**src/rtl/toeplitz_coef_arb.sv**
```systemverilog
`default_nettype none
// ============================================================================
// Module   : toeplitz_coef_arb
// Purpose  : Round-robin arbiter sharing one coefficient FIFO read port among
//            Toeplitz hash lanes; fixed-length burst per grant.
//            Optional macro COEF_ARB_STATS_EN adds the words_total counter.
// Revision : 1.0 - initial release
// ============================================================================
module toeplitz_coef_arb #(
    parameter int NUM_REQ   = 4,
    parameter int BURST_LEN = 8,
    parameter int DATA_W    = 3
) (
    input  logic               clk_in,
    input  logic               rst,
    input  logic [NUM_REQ-1:0] req,
    output logic [NUM_REQ-1:0] grant,
    input  logic               fifo_empty,
    output logic               fifo_read,
    input  logic [DATA_W-1:0]  fifo_q,
    output logic [DATA_W-1:0]  coef_out,
    output logic [NUM_REQ-1:0] coef_valid,
    output logic [NUM_REQ-1:0] burst_done
`ifdef COEF_ARB_STATS_EN
    ,
    output logic [15:0]        words_total
`endif
);

    localparam int CNT_W = $clog2(BURST_LEN + 1);
    localparam int RR_W  = $clog2(NUM_REQ);
    localparam logic [CNT_W-1:0] c_burst_len = CNT_W'(BURST_LEN);
    localparam logic [CNT_W-1:0] c_last_idx  = CNT_W'(BURST_LEN - 1);
    localparam logic [RR_W-1:0]  c_last_req  = RR_W'(NUM_REQ - 1);

    typedef enum logic [1:0] {
        S_IDLE  = 2'd0,
        S_READ  = 2'd1,
        S_DRAIN = 2'd2
    } state_t;

    state_t             r_state;
    state_t             w_state_next;
    logic [RR_W-1:0]    r_rr;
    logic [CNT_W-1:0]   r_issued;
    logic [CNT_W-1:0]   r_delivered;
    logic               r_rd_d1;
    logic               w_arb_load;
    logic               w_found;
    logic [RR_W-1:0]    w_win;
    logic [RR_W-1:0]    w_idx;
    logic [RR_W-1:0]    w_rr_next;
    logic [NUM_REQ-1:0] w_grant_next;

    // First requesting lane at or above the pointer, wrapping around.
    always_comb begin
        w_found = 1'b0;
        w_win   = '0;
        w_idx   = '0;
        for (int i = 0; i < NUM_REQ; i++) begin
            w_idx = RR_W'((int'(r_rr) + i) % NUM_REQ);
            if (!w_found && req[w_idx]) begin
                w_found = 1'b1;
                w_win   = w_idx;
            end
        end
    end

    assign w_rr_next    = (w_win == c_last_req) ? '0 : w_win + 1'b1;
    assign w_grant_next = NUM_REQ'(1) << w_win;

    always_ff @(posedge clk_in or posedge rst) begin
        if (rst) begin
            r_state <= S_IDLE;
        end else begin
            r_state <= w_state_next;
        end
    end

    always_comb begin
        w_state_next = r_state;
        fifo_read    = 1'b0;
        w_arb_load   = 1'b0;
        case (r_state)
            S_IDLE: begin
                if (w_found) begin
                    w_arb_load   = 1'b1;
                    w_state_next = S_READ;
                end
            end
            S_READ: begin
                if (!fifo_empty && (r_issued < c_burst_len)) begin
                    fifo_read = 1'b1;
                    if (r_issued == c_last_idx) begin
                        w_state_next = S_DRAIN;
                    end
                end
            end
            S_DRAIN: begin
                if (|burst_done) begin
                    w_state_next = S_IDLE;
                end
            end
            default: w_state_next = S_IDLE;
        endcase
    end

    always_ff @(posedge clk_in or posedge rst) begin
        if (rst) begin
            grant       <= '0;
            r_rr        <= '0;
            r_issued    <= '0;
            r_delivered <= '0;
            r_rd_d1     <= 1'b0;
            coef_out    <= '0;
            coef_valid  <= '0;
            burst_done  <= '0;
        end else begin
            r_rd_d1 <= fifo_read;

            if (w_arb_load) begin
                grant       <= w_grant_next;
                r_rr        <= w_rr_next;
                r_issued    <= '0;
                r_delivered <= '0;
            end else if ((r_state == S_DRAIN) && (|burst_done)) begin
                grant <= '0;
            end

            if (fifo_read) begin
                r_issued <= r_issued + 1'b1;
            end

            // The FIFO word lands one cycle after rdreq; grant is still held here.
            if (r_rd_d1) begin
                coef_out    <= fifo_q;
                coef_valid  <= grant;
                r_delivered <= r_delivered + 1'b1;
                burst_done  <= (r_delivered == c_last_idx) ? grant : '0;
            end else begin
                coef_valid <= '0;
                burst_done <= '0;
            end
        end
    end

`ifdef COEF_ARB_STATS_EN
    always_ff @(posedge clk_in or posedge rst) begin
        if (rst) begin
            words_total <= '0;
        end else if ((|coef_valid) && (words_total != 16'hFFFF)) begin
            words_total <= words_total + 16'd1;
        end
    end
`endif

endmodule
`default_nettype wire
```
**config.mk**
```make
export PLATFORM = asap7
export DESIGN_NAME = toeplitz_coef_arb
export DESIGN_NICKNAME = d
export VERILOG_FILES = /design/src/rtl/toeplitz_coef_arb.sv
export SDC_FILE = /design/constraint.sdc
export NUM_CORES = 1
export LEC_CHECK = 0
export BUFFER_PORTS_ARGS = -buffer_cell BUFx2_ASAP7_75t_R
export CORE_ASPECT_RATIO = 0.8
export CORE_MARGIN = 1
export CORE_UTILIZATION = 40
export CORNER = BC
export CTS_CLUSTER_DIAMETER = 10
export DETAILED_ROUTE_END_ITERATION = 10
export PLACE_DENSITY = 0.67
export SETUP_SLACK_MARGIN = 40.0
export SYNTH_ARGS = -nofsm -noshare
export SYNTH_HDL_FRONTEND = slang
export SYNTH_SLANG_ARGS = --single-unit
```
**constraint.sdc**
```tcl
# times in ps, capacitances in fF
create_clock -name clk_in -period 200 [get_ports clk_in]
set_input_delay 40 -clock clk_in [delete_from_list [all_inputs] [get_ports clk_in]]
set_output_delay 40 -clock clk_in [all_outputs]
set_load 1 [all_outputs]
```
Word-level counts from Yosys, hierarchy flattened
Index checks and enable logic that the tools add are counted.
{"block": "word_totals", "ff_bits": 28, "output_inout_bits": 16, "word_cells": 79}
{"block": "classes", "n_addsub": 6, "magnitude_cmp": 5, "n_eq_ne": 9, "n_shift": 1, "muxes": 34, "n_reduce_logical": 15}
{"op": "4-bit 2-to-1 mux", "count": 8}
{"op": "2-bit 2-to-1 mux", "count": 9}
{"op": "2-bit by 3-bit less-than comparator with 1-bit output, second input constant", "count": 4}
{"op": "1-bit 2-to-1 mux", "count": 12}
{"op": "4-bit by 1-bit adder with 4-bit output, second input constant", "count": 2}
{"op": "1-bit binary-select mux with 2-bit select", "count": 4}
{"op": "4-bit by 3-bit == test with 1-bit output, second input constant", "count": 2}
{"op": "2-bit inequality test, second input constant", "count": 4}
{"op": "2-bit case mux with 3 select lines", "count": 1}
{"op": "2-bit nonzero test", "count": 3}
{"op": "1-bit logical AND", "count": 5}
{"op": "2-bit by 1-bit adder with 2-bit output, second input constant", "count": 2}
{"op": "2-bit adder, second input constant", "count": 2}
{"op": "2-bit == test, second input constant", "count": 2}
{"op": "1-bit logical NOT", "count": 4}
{"op": "4-bit less-than comparator, second input constant", "count": 1}
{"op": "4-bit AND reduction", "count": 1}
{"op": "4-bit OR reduction", "count": 1}
{"op": "1-bit by 2-bit left shift with 4-bit output, first input constant", "count": 1}
{"op": "2-bit by 1-bit == test with 1-bit output, second input constant", "count": 1}
{"op": "2-bit logical NOT", "count": 1}

Depth between registers and ports, before layout
Gate-level depths: netlist (run 1).
{"block": "depth", "ltp_word": 16, "depth_mapped": 6}

Worst setup path before layout (run 1)
Ideal clock, no wire load.
{"block": "synth_path", "kind": "register -> register", "start": "reg r_rr[1]", "end": "reg r_rr[1]", "arrival_ps": 154.6, "slack_ps": 39.5, "path_stages_with_launch": 5, "path_cell_list": "DFFASRHQNx1 > OR3x1 > OA211x2 > OR3x1 > OA211x2"}
{"block": "synth_via", "elab_chain_cells": 14, "elab_cells_between_ends": 30, "cone_classes": "add/sub (4); eq/ne (1); mux (19); reduce/logical (6)"}
{"item": "start: declaration", "line": "44", "rtl": "logic [RR_W-1:0] r_rr;"}
{"item": "start signal: assignment", "line": "123", "rtl": "r_rr <= w_rr_next;"}
{"item": "parallel branches: the longest is 14 deep, another holds 2-bit by 1-bit adder with 2-bit output"}
Several ways; the timed one is not identified. The select of a mux whose other input is x is not followed.
A chain may end at the register's enable or synchronous reset.

Final worst setup path (run 1)
{"block": "layout_path", "start": "reg r_state[0]", "end": "out fifo_read"}
{"block": "layout_via", "elab_chain_cells": 2}
{"item": "start: declaration", "line": "42", "rtl": "state_t r_state;"}
{"item": "start signal: assignment", "line": "76", "rtl": "r_state <= w_state_next;"}
{"item": "2-bit by 1-bit == test with 1-bit output", "line": "84", "rtl": "case (r_state)"}
{"item": "1-bit 2-to-1 mux", "line": "84"}
{"item": "end: declaration", "line": "19", "rtl": "output logic fifo_read,"}
Every way passes these cells.

==> flow_metrics.tcl, run 1 <==
set metrics [dict create \
    status "completed" \
    critical_path_at_ps 143 \
    fin_cells 240 \
    routed-wl-m3_um 185 \
    routed_wirelength_um 355 \
    worst_supply_voltage_drop_on_vdd_mv 8.67 \
    number_of_design_rule_violations_left_by_the_first_detailed_router_iteration 28 \
    chipHeight_um 8.18 \
    finalHoldViolations 0 \
    reg2reg_setup_slack_ps 28 \
    core_rows 22 \
    power.switching_fraction 0.374 \
    core_area_um2 45.5 \
    worstMarginPinSlew_ps 63.0 \
    total_power_uw 842 \
    r2r_start "r_rr[1]" \
    die_width_um 9.73 \
    post-dp-hpwl_um 258 \
    die_area_um2 79.6 \
    gp_congestion 0.483 \
    hold_class "primary input to register" \
    max_cap_violations 0 \
    power.share.clock 0.105 \
    num-fill-cells 253 \
    critical_path_required_ps 160 \
    clock_sinks 28 \
    grt_pass1_vias 1327 \
    detailroute.wirelength.m4_um 31 \
    floorplan.initialDensity 0.420 \
    finalSetupTns_ps 0 \
    globalRoute.totalOverflow 0 \
    layout-drive-gt1-share 0.321 \
    yosysWarnings 1 \
    clk_path_buf_depth 2 \
    power-per-cell-area_mw_per_mm2 33800 \
    io_pins 26 \
    io_buffer_count 25 \
    crit_path_max_fanout 3 \
    cts-htree-levels 1 \
    comb_power_share 0.495 \
    yosys.cell_types.count 25 \
    cts.reportedPaths.clkPinSlew_ps 35 \
    fin_crit_sh 0.917 \
    worstSkewPairLatency_ps 39 \
    remaining_drc_errors 0 \
    postSynthRegisterBits 28 \
    gr-usage-all-layers 0.0569 \
    synthesis.area_per_instance_um2 0.147 \
    areaGrowthSynthToFinish_pct 30.3 \
    holdBufCountCts 0 \
    setup_viol 0 \
    rsz0062_at_grt "true" \
    p_sw_uw 315 \
    cts-buffers-inserted 3 \
    ant_nets 0 \
    setup.worst_path.class "register to primary output" \
    netlist_area_um2 19.1 \
    worstSetupEndpointType "primary output" \
    leakage_uw 0.0115 \
    start_kind "register" \
    layout.area.seq_um2 10.6 \
    synth_cells 130 \
    detailroute.via_count 1355 \
    m2_length_um 125 \
    min_delay_worst_endpoint "coef_out[1]" \
    synth_sequential_area_ratio 0.555 \
    antenna_cells 0 \
    p_int_uw 527 \
    numPlacedInstances 226 \
    clock_skew_ps 3.89 \
    area_used_by_multi_input_combinational_logic_um2 7.12 \
    drt-wirelength-per-cell_um 1.48 \
    rr_worst_depth 5 \
    power.share.sequential 0.400 \
    final_nets 207 \
    finalCoreUtilization 0.547 \
    fin_crit_ps 183 \
    clk_tree_root_cell "BUFx2" \
    final_area_um2 24.9 \
    grt_max_degree 29 \
    min_from "fifo_q[1]" \
    fmax_mhz 5450 \
    grt_first_pass_wirelength_um 591 \
    slew-limit-headroom 0.803 \
    final_max_slew_viol_count 0 \
    clock_tree_from_tritoncts "done" \
    holdPathStages 2 \
    dr.pass1.iters 3 \
    worst_r2r_endpoint "r_rr[1]" \
    vias_per_cell 5.65 \
    detailed_place.area_um2 23.4 \
]
Yosys cell counts:
cell          n  area share
INVx1        30       0.069
DFFASRHQNx1  28        0.56
AO21x1       10       0.046
NOR2x1       10       0.046
AND2x2        6       0.027
OR3x1         6       0.027
OA211x2       5       0.031
AND3x1        4       0.018
NAND2x1       4       0.018
OAI22x1       4       0.031
AND4x1        3       0.016
OA21x2        3       0.016
OAI21x1       3       0.018
AO32x1        2       0.012
XNOR2x2       2       0.017
AND3x2        1      0.0053
AOI21x1       1      0.0061
BUFx2         1      0.0038
BUFx3         1      0.0046
INVx2         1      0.0031
NAND3x1       1      0.0084
OA22x2        1      0.0076
OR2x4         1      0.0061
OR4x1         1      0.0053
TIEHIx1       1      0.0023
cells by family after synthesis:
family | after synthesis | share of synthesized area
AND/OR/NAND/NOR | 37 | 0.178
AO/OA/AOI/OAI | 29 | 0.167
XOR/XNOR | 2 | 0.0168
buffers and inverters | 33 | 0.0801
flip-flops | 28 | 0.555
other | 1 | 0.00229
repair_timing:
action,in CTS,in global routing
gates resized for setup,4,2
pin swaps,1,4
setup buffers,8,2
endpoints found under the setup margin,10,6
layout make-up:
class,count,share of cell area
tap,44,0.0515
sequential,28,0.426
timing repair buffer,37,0.121
inverter,31,0.0550
tie,28,0.0492
clock buffer,3,0.00878
clock inverter,1,0.00293
multi-input combinational,68,0.286
per-stage QoR:
| stage | setup WS [ps] | hold WS (ps) |
|---|---|---|
| after CTS | 17.0 | 7.95 |
| after global placement | 22.7 | 40.6 |
| final | 16.6 | 8.54 |
| after global routing | 12.2 | 5.95 |
| after floorplan | 40.6 | 38.8 |
| after detailed placement | 20.8 | 40.5 |
flip-flops by register name, indices dropped and copies added (netlist names):
register / count
burst_done: 4
coef_out: 3
coef_valid: 4
grant: 4
r_delivered: 4
r_issued: 4
r_rd_d1: 1
r_rr: 2
r_state: 2
per-layer routing:
metal	vias up	global-route usage	share of wire
M1	522	-	-
M2	733	0.117	0.35
M3	85	0.121	0.52
M4	15	0.0215	0.087
M5	0	0.0167	0.034
M6	0	0	0
M7	-	0	0
power by group through the flow:
stage          Combinational, uW  Clock, uW  Sequential [uW]
2_1_floorplan                278          0              352
3_3_place_gp                 338          0              359
3_5_place_dp                 342          0              361
4_1_cts                      403       91.0              336
5_1_grt                      435       96.0              341
6_report                     417       88.6              337
worst max-delay path, stage by stage, from the launching register on:
cell and delay [ps]:
DFFASRHQNx1 48, INVx1 13, AND4x2 29, BUFx3 14
cells in the final DEF, fill, tap and decap left out, types with 5 or more instances in the layout:
master / Yosys / final
BUFx3: 1 / 11
NOR2x1: 10 / 10
AO21x1: 10 / 10
AND2x2: 6 / 5
OA211x2: 5 / 5
BUFx2: 1 / 27
INVx1: 30 / 30
DFFASRHQNx1: 28 / 28
TIEHIx1: 1 / 28
OR3x1: 6 / 6
worst max-delay path by stage:
stage / from / end / slack, ps / cells past startpoint
after floorplan: r_rr[1] / r_rr[1] / 41 / 5
after global placement: req[2] / r_issued[2] / 23 / 5
after CTS: r_state[0] / fifo_read / 17 / 3
after detailed placement: req[2] / r_issued[2] / 21 / 5
after global routing: r_state[0] / fifo_read / 12 / 3
final: r_state[0] / fifo_read / 17 / 3
(Power assumes the default switching activity.)
==> inputs of run 2 (changes only) <==
--- a/config.mk
+++ b/config.mk
@@ -10,6 +10,7 @@
 export CORE_MARGIN = 1
 export CORE_UTILIZATION = 40
 export CORNER = BC
+export CTS_BUF_LIST = BUFx16f_ASAP7_75t_R
 export CTS_CLUSTER_DIAMETER = 10
 export DETAILED_ROUTE_END_ITERATION = 10
 export PLACE_DENSITY = 0.67
==> flow_metrics.tcl, run 2 (same netlist as run 1, synthesis figures left out) <==
set metrics [dict create \
    holdBufCountCts 0 \
    finalHoldViolations 0 \
    cts-htree-levels 1 \
    grt_max_degree 29 \
    dr.pass1.iters 3 \
    setup.worst_path.class "register to primary output" \
    fmax_mhz 5910 \
    dpl_worst_slack_ps 20.8 \
    fin_crit_ps 169 \
    holdPathStages 2 \
    drt-wirelength-per-cell_um 1.49 \
    die_width_um 9.73 \
    detailroute.wirelength.m4_um 31 \
    status "completed" \
    slew-limit-headroom 0.808 \
    detailed_place.area_um2 23.4 \
    remaining_drc_errors 0 \
    clock_skew_ps 2.75 \
    post-dp-hpwl_um 258 \
    power.share.sequential 0.378 \
    min_delay_worst_endpoint "coef_out[1]" \
    gr-usage-all-layers 0.0564 \
    grt_pass1_vias 1329 \
    worstSkewPairLatency_ps 30 \
    grt_first_pass_wirelength_um 591 \
    fin_crit_sh 0.846 \
    chipHeight_um 8.18 \
    final_nets 201 \
    finalSetupTns_ps 0 \
    leakage_uw 0.0112 \
    routed-wl-m3_um 177 \
    worst_r2r_endpoint "r_rr[1]" \
    setup_viol 0 \
    m2_length_um 127 \
    gp_congestion 0.483 \
    final_cell_mix "INVx1, DFFASRHQNx1, TIEHIx1" \
    p_sw_uw 316 \
    io_pins 26 \
    start_kind "register" \
    r2r_start "r_rr[1]" \
    max_cap_violations 0 \
    p_int_uw 618 \
    antenna_cells 0 \
    die_area_um2 79.6 \
    floorplan.initialDensity 0.420 \
    layout.cells.most_common "INVx1" \
    clk_path_buf_depth 2 \
    reg2reg_setup_slack_ps 33 \
    critical_path_at_ps 129 \
    rsz0062_at_grt "true" \
    core_area_um2 45.5 \
    power.switching_fraction 0.338 \
    clock_tree_from_tritoncts "done" \
    power-per-cell-area_mw_per_mm2 37600 \
    power.share.clock 0.233 \
    finalWorstSetupSlack_ps 30.7 \
    number_of_design_rule_violations_left_by_the_first_detailed_router_iteration 21 \
    globalRoute.totalOverflow 0 \
    total_power_uw 935 \
    worstMarginPinSlew_ps 61.5 \
    layout-drive-gt1-share 0.295 \
    critical_path_required_ps 160 \
    min_from "fifo_q[1]" \
    crit_path_max_fanout 3 \
    clk_tree_root_cell "BUFx16f" \
    core_rows 22 \
    vias_per_cell 5.60 \
    detailroute.via_count 1311 \
    comb_power_share 0.389 \
    worstSetupEndpointType "primary output" \
    final_max_slew_viol_count 0 \
    io_buffer_count 25 \
    worst_supply_voltage_drop_on_vdd_mv 12.4 \
    final_area_um2 24.8 \
    routed_wirelength_um 348 \
    cts-buffers-inserted 3 \
    hold_class "primary input to register" \
    rr_worst_depth 5 \
    ant_nets 0 \
    clock_sinks 28 \
    areaGrowthSynthToFinish_pct 29.9 \
    cts.reportedPaths.clkPinSlew_ps 12 \
]
-- run 2: cell types whose count changed in the layout (fill, tap and decap cells not counted), sizes merged --
cell	delta
BUF	-6
-- run 2: final cells by class --
cell class | instances | area [um^2]
multi-input cells | 68 | 6.94
clock inverters | 1 | 0.0729
repair buffers | 31 | 2.36
inverters | 31 | 1.37
clock buffers | 3 | 0.962
well taps | 44 | 1.28
flip-flops and latches | 28 | 10.6
fillers | 242 | 20.7
tie cells | 28 | 1.22
-- run 2: worst max-delay path, cell delays in order (launching register included) --
cell	delay, ps
DFFASRHQNx1	43
INVx1	13
AND4x2	28
BUFx3	14
-- run 2: repair_timing --
| action | in CTS | in global routing |
|---|---|---|
| setup buffers | 4 | 0 |
| gates resized for setup | 2 | 0 |
| endpoints found under the setup margin | 4 | 6 |
| hold endpoints to repair | 0 | 0 |
| pin swaps | 3 | 1 |
-- run 2: how the worst max path moves through the flow --
stage / start / end / depth (start not counted) / slack, ps
floorplan: r_rr[1] / r_rr[1] / 5 / 41
finish: r_state[0] / fifo_read / 3 / 31
CTS: r_state[0] / fifo_read / 3 / 32
detailed placement: req[2] / r_issued[2] / 5 / 21
global route: r_rr[1] / r_rr[1] / 5 / 29
global placement: req[2] / r_issued[2] / 5 / 23
-- run 2: routing by layer --
layer / share of wire / GRT usage
M7: 0 / 0
M4: 0.089 / 0.0215
M2: 0.36 / 0.117
M3: 0.51 / 0.122
M5: 0.032 / 0.0135
M6: 0 / 0
-- run 2: through the flow --
stage / cells / hold WS (ps) / utilization
floorplan: 157 / 38.8 / -
global placement: 226 / 40.6 / 0.514
detailed placement: 226 / 40.5 / 0.514
CTS: 234 / 23.0 / 0.545
global route: 234 / 22.9 / 0.545
finish: 234 / 23.2 / 0.545
-- run 2: power by group through the flow --
stage	logic, uW	registers [uW]	clock network, uW
after global routing	380	359	224
after global placement	338	359	0
final	364	354	217
after detailed placement	342	361	0
after CTS	364	354	219
after floorplan	278	352	0
==> inputs of run 3 (changes only) <==
--- a/config.mk
+++ b/config.mk
@@ -13,7 +13,7 @@
 export CTS_BUF_LIST = BUFx16f_ASAP7_75t_R
 export CTS_CLUSTER_DIAMETER = 10
 export DETAILED_ROUTE_END_ITERATION = 10
-export PLACE_DENSITY = 0.67
+export PLACE_DENSITY = 0.69
 export SETUP_SLACK_MARGIN = 40.0
 export SYNTH_ARGS = -nofsm -noshare
 export SYNTH_HDL_FRONTEND = slang
==> constraint.sdc (replaced) <==
# times in ps, capacitances in fF
create_clock -name clk_in -period 147 [get_ports clk_in]
set_input_delay 29.4 -clock clk_in [delete_from_list [all_inputs] [get_ports clk_in]]
set_output_delay 29.4 -clock clk_in [all_outputs]
set_load 1 [all_outputs]
==> flow_metrics.tcl, run 3 (same netlist as run 1, synthesis figures left out) <==
set metrics [dict create \
    status "finished with violations" \
    failed_checks "negative setup slack" \
    clock_sinks 28 \
    chipHeight_um 8.18 \
    finalWorstSetupSlack_ps -20.4 \
    setup_viol 10 \
    layout-drive-gt1-share 0.408 \
    final_max_slew_viol_count 0 \
    max_cap_violations 0 \
    core_area_um2 45.5 \
    power-per-cell-area_mw_per_mm2 52400 \
    rsz0062_at_grt "true" \
    critical_path_at_ps 183 \
    grt_max_degree 29 \
    cts-htree-levels 1 \
    gr-usage-all-layers 0.0580 \
    grt_first_pass_wirelength_um 611 \
    cts-buffers-inserted 3 \
    leakage_uw 0.0151 \
    finalHoldViolations 0 \
    slew-limit-headroom 0.804 \
    fin_crit_ps 167 \
    hold_class "primary input to register" \
    layout.cells.most_common "BUFx3" \
    start_kind "register" \
    floorplan.initialDensity 0.420 \
    post-dp-hpwl_um 259 \
    dr.pass1.iters 3 \
    final_nets 229 \
    fin_crit_sh 1.14 \
    globalRoute.totalOverflow 0 \
    worstSkewPairLatency_ps 29 \
    io_buffer_count 25 \
    worstMarginPinSlew_ps 62.9 \
    vias_per_cell 5.55 \
    gp_congestion 0.509 \
    grt_pass1_vias 1387 \
    power.switching_fraction 0.321 \
    clock_skew_ps 1.54 \
    clk_tree_root_cell "BUFx16f" \
    io_pins 26 \
    power.share.sequential 0.304 \
    die_area_um2 79.6 \
    setup.worst_path.class "register to register" \
    p_int_uw 1000 \
    final_cell_mix "BUFx3, INVx1, DFFASRHQNx1, TIEHIx1" \
    detailroute.wirelength.m4_um 24 \
    critical_path_required_ps 163 \
    antenna_cells 0 \
    cts.reportedPaths.clkPinSlew_ps 10 \
    finalCoreUtilization 0.618 \
    comb_power_share 0.497 \
    worst_supply_voltage_drop_on_vdd_mv 18.2 \
    ant_nets 0 \
    p_sw_uw 473 \
    number_of_design_rule_violations_left_by_the_first_detailed_router_iteration 16 \
    remaining_drc_errors 0 \
    core_rows 22 \
    areaGrowthSynthToFinish_pct 47.4 \
    clk_path_buf_depth 2 \
    crit_path_max_fanout 6 \
    drt-wirelength-per-cell_um 1.37 \
    routed-wl-m3_um 192 \
    whs_ps 12.7 \
    dpl_worst_slack_ps -20.8 \
    power.share.clock 0.199 \
    m2_length_um 129 \
    fmax_mhz 5970 \
    routed_wirelength_um 360 \
    die_width_um 9.73 \
    holdBufCountCts 0 \
    worstSetupEndpointType "register" \
    detailroute.via_count 1455 \
    clock_tree_from_tritoncts "done" \
]
[run 3: power groups by stage]
stage                     Combinational [uW]  Sequential, uW  Clock (uW)
final                                    733             448         294
after global routing                     764             453         303
after CTS                                673             449         296
after detailed placement                 544             480           0
after global placement                   539             477           0
after floorplan                          385             480           0
[run 3: through the flow]
step	instance area (um^2)	cells	power [uW]	setup TNS [ps]
6_report	28.2	262	1480	-116
3_5_place_dp	24.7	239	1020	-112
4_1_cts	27.3	254	1420	-91.3
2_1_floorplan	20.4	157	865	-35.1
5_1_grt	28.2	262	1520	-142
3_3_place_gp	24.7	239	1020	-102
[run 3: cell type report]
cell class                      count  area (um^2)
Fill cell                         235         17.4
Sequential cell                    28         10.6
Multi-Input combinational cell     68         7.32
Timing Repair Buffer               59         5.26
Inverter                           31         1.43
Tap cell                           44         1.28
Tie cell                           28         1.22
Clock buffer                        3        0.962
Clock inverter                      1       0.0729
[run 3: final timing paths]
check,to,startpoint,slack [ps],cells after the start
setup / recovery,grant[0],r_rr[1],-20,5
hold / removal,coef_out[2],fifo_q[2],13,2
setup reg to reg,grant[0],r_rr[1],-20,5
hold reg to reg,r_issued[3],r_issued[3],41,1
max in group asynchronous,r_issued[3],rst,107,3
min in group asynchronous,coef_valid[2],rst,23,3
[run 3: critical path, cell delays in order (launching register included)]
cell and delay [ps]:
DFFASRHQNx1 55, OR3x1 27, OA211x2 29, OR3x1 23
BUFx3 14, OAI21x1 5
[run 3: metal layers]
metal	vias up	track usage	part of all wire
M1	565	-	-
M2	803	0.121	0.36
M3	72	0.128	0.53
M4	15	0.0185	0.067
M5	0	0.0140	0.036
M6	0	0	0
M7	-	0	0
[run 3: repair_timing]
action / in CTS / in global routing
pin swaps: 8 / 7
setup endpoints to repair: 40 / 39
resized for setup: 25 / 6
setup buffers: 11 / 8
